===== config.mk =====
export PLATFORM = asap7
export DESIGN_NAME = ddc_capture_ctrl
export DESIGN_NICKNAME = d
export VERILOG_FILES = /design/src/rtl/ddc_capture_ctrl.sv
export SDC_FILE = /design/constraint.sdc
export NUM_CORES = 1
export LEC_CHECK = 0
export BUFFER_PORTS_ARGS = -buffer_cell BUFx4_ASAP7_75t_R
export CAP_MARGIN = 30
export CORE_AREA = 0.5 0.5 13.6 23.4
export CORNER = BC
export DETAILED_ROUTE_END_ITERATION = 8
export DIE_AREA = 0 0 14.1 23.9
export GPL_ROUTABILITY_DRIVEN = 0
export SLEW_MARGIN = 25
export SYNTH_ARGS = -nofsm -noshare
export SYNTH_HDL_FRONTEND = slang
export SYNTH_SLANG_ARGS = --single-unit

===== constraint.sdc =====
# times in ps, capacitances in fF
create_clock -name clk -period 820 [get_ports clk]
set_clock_uncertainty 5 [all_clocks]
set_input_delay 164 -clock clk [delete_from_list [all_inputs] [get_ports clk]]
set_output_delay 164 -clock clk [all_outputs]
set_load 2 [all_outputs]

===== src/rtl/ddc_capture_ctrl.sv =====
`default_nettype none
// ============================================================================
// Module   : ddc_capture_ctrl
// Purpose  : Sequences DDC chain reset, settle-discard and N-word I/Q capture.
// Revision : 1.0 - initial release
// ============================================================================
module ddc_capture_ctrl #(
    parameter logic [31:0] FREQ_DEFAULT   = 32'h64000000,
    parameter int          RST_CYCLES     = 16,
    parameter int          SETTLE_SAMPLES = 64,
    parameter int          LEN_W          = 16
) (
    input  logic             clk,
    input  logic             reset_n,
    input  logic [31:0]      cfg_freq,
    input  logic             cfg_freq_we,
    input  logic [LEN_W-1:0] cfg_len,
    input  logic             start,
    input  logic             abort,
    input  logic [31:0]      dsp_data,
    input  logic             dsp_valid,
    output logic [31:0]      phi_inc,
    output logic             chain_rst_n,
    output logic [31:0]      out_data,
    output logic             out_valid,
    input  logic             out_ready,
    output logic             out_last,
    output logic             busy,
    output logic             done,
    output logic             cfg_rej,
    output logic             overflow
);

    typedef enum logic [1:0] {
        S_IDLE      = 2'd0,
        S_RST_CHAIN = 2'd1,
        S_SETTLE    = 2'd2,
        S_CAPTURE   = 2'd3
    } state_t;

    localparam logic [15:0]      C_RST_LAST    = 16'(RST_CYCLES - 1);
    localparam logic [15:0]      C_SETTLE_LAST = 16'(SETTLE_SAMPLES - 1);
    localparam logic [LEN_W-1:0] C_LEN_ONE     = LEN_W'(1);

    state_t           r_state;
    logic [15:0]      r_phase_cnt;
    logic [LEN_W-1:0] r_len;
    logic [LEN_W-1:0] r_acc;
    logic [31:0]      r_phi_inc;
    logic             r_chain_rst_n;
    logic [31:0]      r_out_data;
    logic             r_out_valid;
    logic             r_out_last;
    logic             r_busy;
    logic             r_done;
    logic             r_cfg_rej;
    logic             r_overflow;

    logic             w_drain;
    logic             w_want;
    logic             w_room;
    logic [LEN_W-1:0] w_acc_next;

    // A sample is wanted only until the len-th one has been loaded.
    assign w_drain    = r_out_valid & out_ready;
    assign w_want     = dsp_valid & (r_acc < r_len);
    assign w_room     = ~r_out_valid | w_drain;
    assign w_acc_next = r_acc + C_LEN_ONE;

    always_ff @(posedge clk) begin
        if (!reset_n) begin
            r_state       <= S_IDLE;
            r_phase_cnt   <= '0;
            r_len         <= '0;
            r_acc         <= '0;
            r_phi_inc     <= FREQ_DEFAULT;
            r_chain_rst_n <= 1'b0;
            r_out_data    <= '0;
            r_out_valid   <= 1'b0;
            r_out_last    <= 1'b0;
            r_busy        <= 1'b0;
            r_done        <= 1'b0;
            r_cfg_rej     <= 1'b0;
            r_overflow    <= 1'b0;
        end else begin
            r_done    <= 1'b0;
            r_cfg_rej <= 1'b0;

            if (cfg_freq_we) begin
                if (r_state == S_IDLE)
                    r_phi_inc <= cfg_freq;
                else
                    r_cfg_rej <= 1'b1;
            end

            if (abort && (r_state != S_IDLE)) begin
                r_state       <= S_IDLE;
                r_busy        <= 1'b0;
                r_out_valid   <= 1'b0;
                r_out_last    <= 1'b0;
                r_chain_rst_n <= 1'b1;
            end else begin
                case (r_state)
                    S_IDLE: begin
                        r_chain_rst_n <= 1'b1;
                        if (start) begin
                            if (cfg_len != '0) begin
                                r_len         <= cfg_len;
                                r_acc         <= '0;
                                r_phase_cnt   <= '0;
                                r_overflow    <= 1'b0;
                                r_chain_rst_n <= 1'b0;
                                r_busy        <= 1'b1;
                                r_state       <= S_RST_CHAIN;
                            end else begin
                                r_done <= 1'b1;
                            end
                        end
                    end
                    S_RST_CHAIN: begin
                        if (r_phase_cnt == C_RST_LAST) begin
                            r_phase_cnt   <= '0;
                            r_chain_rst_n <= 1'b1;
                            r_state       <= S_SETTLE;
                        end else begin
                            r_phase_cnt <= r_phase_cnt + 16'd1;
                        end
                    end
                    S_SETTLE: begin
                        if (SETTLE_SAMPLES == 0) begin
                            r_state <= S_CAPTURE;
                        end else if (dsp_valid) begin
                            if (r_phase_cnt == C_SETTLE_LAST)
                                r_state <= S_CAPTURE;
                            else
                                r_phase_cnt <= r_phase_cnt + 16'd1;
                        end
                    end
                    S_CAPTURE: begin
                        if (w_drain && r_out_last) begin
                            r_state     <= S_IDLE;
                            r_busy      <= 1'b0;
                            r_out_valid <= 1'b0;
                            r_out_last  <= 1'b0;
                            r_done      <= 1'b1;
                        end else if (w_want && w_room) begin
                            r_out_data  <= dsp_data;
                            r_out_valid <= 1'b1;
                            r_out_last  <= (w_acc_next == r_len);
                            r_acc       <= w_acc_next;
                        end else begin
                            // Full and not draining: the sample is lost.
                            if (w_want)
                                r_overflow <= 1'b1;
                            if (w_drain) begin
                                r_out_valid <= 1'b0;
                                r_out_last  <= 1'b0;
                            end
                        end
                    end
                    default: r_state <= S_IDLE;
                endcase
            end
        end
    end

    assign phi_inc     = r_phi_inc;
    assign chain_rst_n = r_chain_rst_n;
    assign out_data    = r_out_data;
    assign out_valid   = r_out_valid;
    assign out_last    = r_out_last;
    assign busy        = r_busy;
    assign done        = r_done;
    assign cfg_rej     = r_cfg_rej;
    assign overflow    = r_overflow;

endmodule
`default_nettype wire


==> results.ini, run 1 <==
[die]
initial_core_util=0.297
io_pins=158
dieHeight_um=23.9
rows=84
dieArea_um2=337
core-area_um2=295
die_w_um=14.1

[logic_synthesis]
synth_nets=777
syn-cell-area_um2=87.5
async_flop_share=0
synthDistinctLibCells=35
yosysWarnings=1
ys_ff_latch=121
netlist.top_cell.by_area=DFFHQNx1
avgSynthCellArea_um2=0.127
synth_top_area_share=0.403
syn-instance-count=690
yosys_most_used_dff=DFFHQNx1
yosys-top-cells-area=DFFHQNx1, OA211x2, INVx1
seq_area_frac_synth=0.403

[timing]
fin_crit_ps=366
fmax_mhz=2730
rsz0062_at_grt=false
tightest_slew_ps=197
slew_viol_final=0
setup_viol=0
hold_viol=0
tns_ps=0
whs_ps=32.4
layout_setup_ws_ps=454
finalCritPeriodShare=0.446
slew_headroom=0.386

[route]
top_layer=M5
drc=0
final_antenna_net_count=0
m4_length_um=129
via_per_inst=6.50
wl_m2_um=728
detail_route.wl_per_cell_um=2.01
dr_wl_m3_um=1070
dr.pass1.iters=3
via_count=6544
drt_iter0_markers=139
drt-total-wl_um=2020

[critical_path]
end_kind=flip-flop
cp-start-kind=input port
critPathSlowestCell=OR2x2
reg2reg_slack_ps=509
cp_slowest_stage_delay_ps=62
cp_cell_sequence=BUFx4 > OR4x1 > NOR2x1 > AO21x1 > OR2x2 > NAND2x1 > OA211x2 > AOI21x1
cp_data_required_time_ps=859
crit_type=input port to flip-flop
crit_fanout=46
arrival_ps=405

[clocking]
clock_latency_ps=63
cts_root_buf=BUFx8
cts_hold_buf=0
tritoncts=built
cts_sinks=121
clockBufferDepth=2
numCtsBuffers=17
ctsResizeCount=0
htreeDepth=4
cts.clk_slew.worst_paths_ps=11
postCtsSetupRepairBufs=0

[power]
powerDensity_mw_per_mm2=8500
p_leak_nw=77.3
finalPower_mw=0.968
peakVddDrop_v=0.00247

[hold_path]
hold_path_class=flip-flop to flip-flop

[global_routing]
grt_pass1_vias=6219
grt_max_degree=104
grt_usage=0.0751
overflow=0
grt_pass1_wl_um=3120

[placed_design]
numPortBuffers=157
dp_hpwl_um=1470
pre_cts_ws_ps=391

[outcome]
status=complete, no violations

[final_layout]
utilization=0.386
num_antenna_cells=0
drive_gt1_frac=0.456
syn_to_final_growth_pct=30.2
nets=913

[job]
maxCapViolCount=0

-- metrics by stage --
| stage | instance area (um^2) | instances |
|---|---|---|
| CTS | 114 | 1007 |
| global route | 114 | 1007 |
| global placement | 105 | 971 |
| floorplan | 87.5 | 690 |
| detailed placement | 106 | 975 |
| finish | 114 | 1007 |
-- worst paths after layout --
check                             start                     end  depth (start not counted)
hold / removal    overflow$_SDFFE_PN0P_   overflow$_SDFFE_PN0P_                          1
hold reg to reg   overflow$_SDFFE_PN0P_   overflow$_SDFFE_PN0P_                          1
setup reg to reg  r_acc[8]$_SDFFE_PN0P_   r_acc[4]$_SDFFE_PN0P_                          9
setup / recovery            cfg_len[10]  r_acc[11]$_SDFFE_PN0P_                          8
-- sequential cells by signal, indices dropped and copies added, names as in the netlist --
| signal | cells |
|---|---|
| cfg_rej | 1 |
| out_valid | 1 |
| r_acc | 16 |
| done | 1 |
| busy | 1 |
| out_last | 1 |
| chain_rst_n | 1 |
| r_phase_cnt | 16 |
| phi_inc | 32 |
| r_len | 16 |
| overflow | 1 |
| r_state | 2 |
| out_data | 32 |
-- routing by layer --
layer  vias up  GRT usage
M1        2650          -
M2        3521      0.148
M3         284      0.160
M4          89     0.0223
M5           0     0.0334
M6           0          0
M7           -          0
-- critical path, delay by kind of cell --
family,cells,cell delay (ps)
AO/OA/AOI/OAI,3,71
buffers and inverters,1,17
AND/OR/NAND/NOR,4,143
-- synthesized netlist by cell type, drive strengths merged (4+ instances only) --
library cell / instances
OR4: 16
AND3: 18
XNOR2: 24
OAI21: 8
NOR2: 20
XOR2: 4
OR2: 41
OA211: 84
AND5: 7
NAND2: 36
AND4: 17
AND2: 18
DFFHQN: 121
INV: 110
BUF: 44
AO32: 12
OR3: 18
AOI21: 6
OA21: 13
AO22: 8
AO21: 49
-- cell usage in the layout, fill, tap and decap left out, types with 8 or more instances in the layout --
| master | n |
|---|---|
| AND2x2 | 18 |
| AND3x1 | 18 |
| AND4x1 | 17 |
| AO21x1 | 49 |
| AO22x1 | 8 |
| AO32x1 | 12 |
| BUFx16f | 16 |
| BUFx4 | 157 |
| DFFHQNx1 | 121 |
| INVx1 | 108 |
| NAND2x1 | 36 |
| NOR2x1 | 20 |
| OA211x2 | 84 |
| OA21x2 | 13 |
| OAI21x1 | 8 |
| OR2x2 | 41 |
| OR3x1 | 18 |
| OR4x1 | 16 |
| XNOR2x2 | 23 |
-- area by class of cell --
class                           instances  area (um^2)
Clock inverter                          8        0.773
Sequential cell                       121         35.3
Fill cell                            1420          181
Tap cell                              168         4.90
Multi-Input combinational cell        415         43.9
Inverter                              110         4.84
Timing Repair Buffer                  161         16.8
Clock buffer                           24         7.48
-- where the power goes --
part           switching, mW  internal (mW)
sequential            0.0227          0.277
clock                  0.122          0.271
combinational          0.129          0.146
total                  0.274          0.694
-- cell families after synthesis --
| logic type | share of synthesized area |
|---|---|
| and+or+nand+nor | 0.208 |
| xor gates and xnor gates | 0.0515 |
| buffers and inverters | 0.0958 |
| DFF | 0.403 |
| adders and majority gates | 0.00300 |
| AOI/OAI and AO/OA | 0.238 |
Note: power is estimated with default switching activity, not from simulation.
==> run 2, diff against run 1 <==
==> constraint.sdc (replaced) <==
# times in ps, capacitances in fF
create_clock -name clk -period 300 [get_ports clk]
set_clock_uncertainty 5 [all_clocks]
set_input_delay 60 -clock clk [delete_from_list [all_inputs] [get_ports clk]]
set_output_delay 60 -clock clk [all_outputs]
set_load 2 [all_outputs]
==> results.ini, run 2 (synthesized netlist as in run 1, its figures left out) <==
[placed_design]
dp_hpwl_um=1540  ; was 1470 um
dp.cells=991  ; was 975
placed_area_um2=107  ; was 106 um^2
pre_cts_ws_ps=24.6  ; was 391 ps
numPortBuffers=157  ; unchanged

[critical_path]
arrival_ps=320  ; was 405 ps
cp_slowest_stage_delay_ps=46  ; was 62 ps
crit_buf_inv=0  ; was 1
cp_cell_sequence=OR4x1 > OR3x1 > OR5x1 > AO221x1 > OR3x1 > OR3x1 > XOR2x2 > AND2x2  ; was BUFx4 > OR4x1 > NOR2x1 > AO21x1 > OR2x2 > NAND2x1 > OA211x2 > AOI21x1
cp_data_required_time_ps=342  ; was 859 ps
end_kind=flip-flop  ; unchanged
crit_family=simple AND/OR/NAND/NOR gates  ; unchanged
crit_fanout=4  ; was 46
crit_type=flip-flop to flip-flop  ; was input port to flip-flop
cp_common_cell=OR3x1
critPathSlowestCell=DFFHQNx1  ; was OR2x2
cp-start-kind=flip-flop  ; was input port

[timing]
slew_headroom=0.739  ; was 0.386
fin_crit_ps=278
fmax_mhz=3590
tightest_slew_ps=83.7  ; was 197 ps
tns_ps=0  ; unchanged
rsz0062_at_grt=false  ; unchanged
hold_viol=0  ; unchanged
layout_setup_ws_ps=21.6  ; was 454 ps
finalCritPeriodShare=0.928
slew_viol_final=0  ; unchanged
setup_viol=0  ; unchanged

[clocking]
clockBufferDepth=2  ; unchanged
postCtsSetupRepairBufs=0  ; unchanged
htreeDepth=4  ; unchanged
cts_sinks=121  ; unchanged
numCtsBuffers=17  ; unchanged
tritoncts=built  ; unchanged
cts_hold_buf=0  ; unchanged
cts.clk_slew.worst_paths_ps=9  ; was 11 ps
clock_latency_ps=62  ; was 63 ps
cts_root_buf=BUFx8  ; unchanged
ctsResizeCount=0  ; unchanged

[die]
rows=84  ; unchanged
dieArea_um2=337  ; unchanged
die_w_um=14.1  ; unchanged
io_pins=158  ; unchanged
core-area_um2=295  ; unchanged
initial_core_util=0.297  ; unchanged
dieHeight_um=23.9  ; unchanged

[global_routing]
overflow=0  ; unchanged
grt_pass1_wl_um=3190  ; was 3120 um
grt_usage=0.0764  ; was 0.0751
grt_pass1_vias=6384  ; was 6219
grt_max_degree=52  ; was 104

[final_layout]
final_cell_mix=BUFx4, DFFHQNx1, INVx1, OA211x2, AO21x1  ; unchanged
drive_gt1_frac=0.465  ; was 0.456
syn_to_final_growth_pct=30.2  ; about the same
design_area_um2=114  ; about the same
layoutNonFillerInstCount=1021  ; was 1007
mostFrequentLayoutCell=BUFx4  ; unchanged
nets=929  ; was 913
num_antenna_cells=0  ; unchanged

[hold_path]
hold_path_class=input port to flip-flop  ; was flip-flop to flip-flop

[route]
drt-total-wl_um=2060  ; was 2020 um
wl_m2_um=747  ; was 728 um
dr_wl_m3_um=1080  ; was 1070 um
via_per_inst=6.50  ; about the same
m4_length_um=145  ; was 129 um
via_count=6641  ; was 6544
dr.pass1.iters=3  ; unchanged
final_antenna_net_count=0  ; unchanged
drc=0  ; unchanged
detail_route.wl_per_cell_um=2.02  ; was 2.01 um
drt_iter0_markers=187  ; was 139

[power]
peakVddDrop_v=0.00652  ; was 0.00247 V
finalPower_mw=2.53  ; was 0.968 mW
powerDensity_mw_per_mm2=22200  ; was 8500 mW/mm^2
p_leak_nw=77.4  ; was 77.3 nW

[outcome]
status=complete, no violations  ; unchanged

[job]
maxCapViolCount=0  ; unchanged

run 2: cell types whose count changed in the layout (fill, tap and decap cells not counted), moves of 2 or more:
cell / delta
BUFx10: -2
BUFx4f: +2
BUFx6f: +3
BUFx3: +16
BUFx24: -3
INVx5: -5
INVx3: +3
run 2: worst min-delay path, delay by kind of cell:
kind / cells / cell delay, ps
AOI/OAI and AO/OA: 1 / 6
buffers and inverters: 1 / 15
and+or+nand+nor: 1 / 12
run 2: cell type report:
| class | instances | area [um^2] |
|---|---|---|
| fill | 1437 | 181 |
| inverter | 110 | 4.84 |
| clock buffer | 25 | 6.71 |
| sequential | 121 | 35.3 |
| clock inverter | 5 | 0.365 |
| tap | 168 | 4.90 |
| multi-input combinational | 415 | 43.9 |
| timing repair buffer | 177 | 18.0 |
run 2: power breakdown:
part	switching, mW	internal, mW
Clock	0.297	0.641
Combinational	0.375	0.415
Sequential	0.0491	0.757
Total	0.722	1.81
run 2: layer usage:
metal,share of wire,GRT usage
M7,0,0
M6,0,0
M5,0.046,0.0324
M4,0.070,0.0210
M3,0.52,0.166
M2,0.36,0.150
run 2: final timing paths:
kind	start	end	slack (ps)	cells past startpoint
worst max-delay path	r_phase_cnt[1]$_SDFFE_PN0P_	r_phase_cnt[13]$_SDFFE_PN0P_	22	8
worst max register to register	r_phase_cnt[1]$_SDFFE_PN0P_	r_phase_cnt[13]$_SDFFE_PN0P_	22	8
worst min register to register	overflow$_SDFFE_PN0P_	overflow$_SDFFE_PN0P_	32	1
worst min-delay path	out_ready	overflow$_SDFFE_PN0P_	17	3
run 2: stage by stage:
stage	util	hold WS (ps)
after floorplan	-	30.3
after global placement	0.362	31.6
after detailed placement	0.362	32.1
after CTS	0.386	16.0
after global routing	0.386	14.0
final	0.386	16.6
==> run 3, diff against run 2 <==
==> constraint.sdc (replaced) <==
# times in ps, capacitances in fF
create_clock -name clk -period 240 [get_ports clk]
set_clock_uncertainty 5 [all_clocks]
set_input_delay 48 -clock clk [delete_from_list [all_inputs] [get_ports clk]]
set_output_delay 48 -clock clk [all_outputs]
set_load 2 [all_outputs]
==> results.ini, run 3 (synthesized netlist as in run 1, its figures left out) <==
[final_layout]
nets=1035  ; was 929
num-fill-cells=1456  ; was 1437
num_antenna_cells=0  ; unchanged
utilization=0.423  ; was 0.386
design_area_um2=125  ; was 114 um^2
final_cell_mix=BUFx4, DFFHQNx1, BUFx3, INVx1, OA211x2  ; was BUFx4, DFFHQNx1, INVx1, OA211x2, AO21x1
mostFrequentLayoutCell=BUFx4  ; unchanged
syn_to_final_growth_pct=42.7  ; was 30.2%
layoutNonFillerInstCount=1129  ; was 1021
drive_gt1_frac=0.537  ; was 0.465

[critical_path]
cp_cell_sequence=XNOR2x2 > AND4x1 > OA21x2 > OA21x2 > OR4x1 > OR3x2 > BUFx3 > OR2x2 > OA211x2  ; was OR4x1 > OR3x1 > OR5x1 > AO221x1 > OR3x1 > OR3x1 > XOR2x2 > AND2x2
critPathCapture=out_data[7]$_SDFFE_PN0P_  ; was r_phase_cnt[13]$_SDFFE_PN0P_
cp_common_cell=OA21x2  ; was OR3x1
cp_slowest_stage_delay_ps=45  ; was 46 ps
r2r-end=out_data[7]$_SDFFE_PN0P_  ; was r_phase_cnt[13]$_SDFFE_PN0P_
rr_startpoint=r_len[12]$_SDFFE_PN0P_  ; was r_phase_cnt[1]$_SDFFE_PN0P_
critPathSlowestCell=DFFHQNx1  ; unchanged
crit_fanout=12  ; was 4
worstSetupStartpoint=r_len[12]$_SDFFE_PN0P_  ; was r_phase_cnt[1]$_SDFFE_PN0P_
end_kind=flip-flop  ; unchanged
arrival_ps=304  ; was 320 ps
reg2reg_slack_ps=-17  ; was 22 ps
cp-start-kind=flip-flop  ; unchanged
cp_data_required_time_ps=287  ; was 342 ps
crit_type=flip-flop to flip-flop  ; unchanged
worst_r2r_path_depth=9  ; was 8

[timing]
setup_viol=49  ; was 0
tightest_slew_ps=131  ; was 83.7 ps
slew_viol_final=0  ; unchanged
finalCritPeriodShare=1.07  ; was 0.928
whs_ps=8.02  ; was 16.6 ps
hold_viol=0  ; unchanged
fmax_mhz=3890  ; was 3590 MHz
rsz0062_at_grt=true  ; was false
tns_ps=-638  ; was 0 ps
fin_crit_ps=257  ; was 278 ps
layout_setup_ws_ps=-17.3  ; was 21.6 ps
slew_headroom=0.591  ; was 0.739

[placed_design]
dp.cells=1088  ; was 991
pre_cts_ws_ps=-18.4  ; was 24.6 ps
numPortBuffers=157  ; unchanged
dp_hpwl_um=1640  ; was 1540 um
placed_area_um2=116  ; was 107 um^2

[clocking]
tritoncts=built  ; unchanged
clockBufferDepth=2  ; unchanged
cts_root_buf=BUFx8  ; unchanged
cts_sinks=121  ; unchanged
cts.clk_slew.worst_paths_ps=10  ; was 9 ps
clock_latency_ps=60  ; was 62 ps
htreeDepth=4  ; unchanged
cts_hold_buf=0  ; unchanged
numCtsBuffers=17  ; unchanged

[global_routing]
grt_pass1_vias=6797  ; was 6384
grt_max_degree=68  ; was 52
overflow=0  ; unchanged
grt_pass1_wl_um=3390  ; was 3190 um
grt_usage=0.0818  ; was 0.0764

[route]
final_antenna_net_count=0  ; unchanged
detail_route.wl_per_cell_um=1.96  ; was 2.02 um
via_count=7118  ; was 6641
drc=0  ; unchanged
drt_iter0_markers=158  ; was 187
via_per_inst=6.30  ; was 6.50
drt-total-wl_um=2210  ; was 2060 um
dr.pass1.iters=4  ; was 3

[die]
dieArea_um2=337  ; unchanged
die_w_um=14.1  ; unchanged
initial_core_util=0.297  ; unchanged
io_pins=158  ; unchanged
dieHeight_um=23.9  ; unchanged
rows=84  ; unchanged
core-area_um2=295  ; unchanged

[outcome]
status=complete, but fails checks  ; was complete, no violations
violations=negative setup slack

[power]
p_leak_nw=91.7  ; was 77.4 nW
powerDensity_mw_per_mm2=27200  ; was 22200 mW/mm^2
finalPower_mw=3.40  ; was 2.53 mW
peakVddDrop_v=0.00768  ; was 0.00652 V

[job]
maxCapViolCount=0  ; unchanged

[hold_path]
hold_path_class=input port to flip-flop  ; unchanged

==> run 3: cell count changes in the layout (fill, tap and decap cells not counted), sizes merged <==
cell,before,now
BUF,202,309
INV,115,116
==> run 3: worst min-delay path by stage <==
stage / slack, ps / depth (start not counted) / to / from
2_1_floorplan: 30 / 1 / overflow$_SDFFE_PN0P_ / overflow$_SDFFE_PN0P_
3_3_place_gp: 32 / 1 / overflow$_SDFFE_PN0P_ / overflow$_SDFFE_PN0P_
3_5_place_dp: 32 / 1 / overflow$_SDFFE_PN0P_ / overflow$_SDFFE_PN0P_
4_1_cts: 5 / 3 / overflow$_SDFFE_PN0P_ / out_ready
5_1_grt: 5 / 3 / overflow$_SDFFE_PN0P_ / out_ready
6_report: 8 / 3 / overflow$_SDFFE_PN0P_ / out_ready
==> run 3: critical path, delay by kind of cell, from the launching register on <==
family	cells	cell delay, ps
buffers and inverters	1	24
XOR/XNOR	1	29
flip-flops	1	45
AO/OA/AOI/OAI	3	50
AND/OR/NAND/NOR	4	94
==> run 3: final cells by class <==
cell class / count / area (um^2) / area share
clock buffer: 26 / 7.39 / 0.0592
multi-input combinational: 415 / 44.5 / 0.356
inverter: 110 / 4.86 / 0.0389
timing repair buffer: 283 / 27.5 / 0.220
tap: 168 / 4.90 / 0.0392
clock inverter: 6 / 0.496 / 0.00397
sequential: 121 / 35.3 / 0.283
==> run 3: routing by layer <==
layer / wire, um / vias up / track usage
M1: - / 2892 / -
M2: 777 / 3783 / 0.157
M3: 1170 / 341 / 0.179
M4: 150 / 102 / 0.0211
M5: 115 / 0 / 0.0375
M6: 0 / 0 / 0
M7: 0 / - / 0
==> run 3: power breakdown <==
part           total, mW  leakage (nW)  internal [mW]  switching [mW]
registers          0.996          19.7          0.946          0.0496
logic               1.12          64.3          0.610           0.507
clock network       1.28          7.72          0.889           0.395
total               3.40          91.7           2.45           0.952
==> run 3: what timing repair did <==
action | 4_1_cts | 5_1_grt
setup endpoints to repair | 49 | 52
setup buffers | 4 | 2
cloned | 3 | 0
pin swaps | 13 | 7
gates resized for setup | 7 | 1
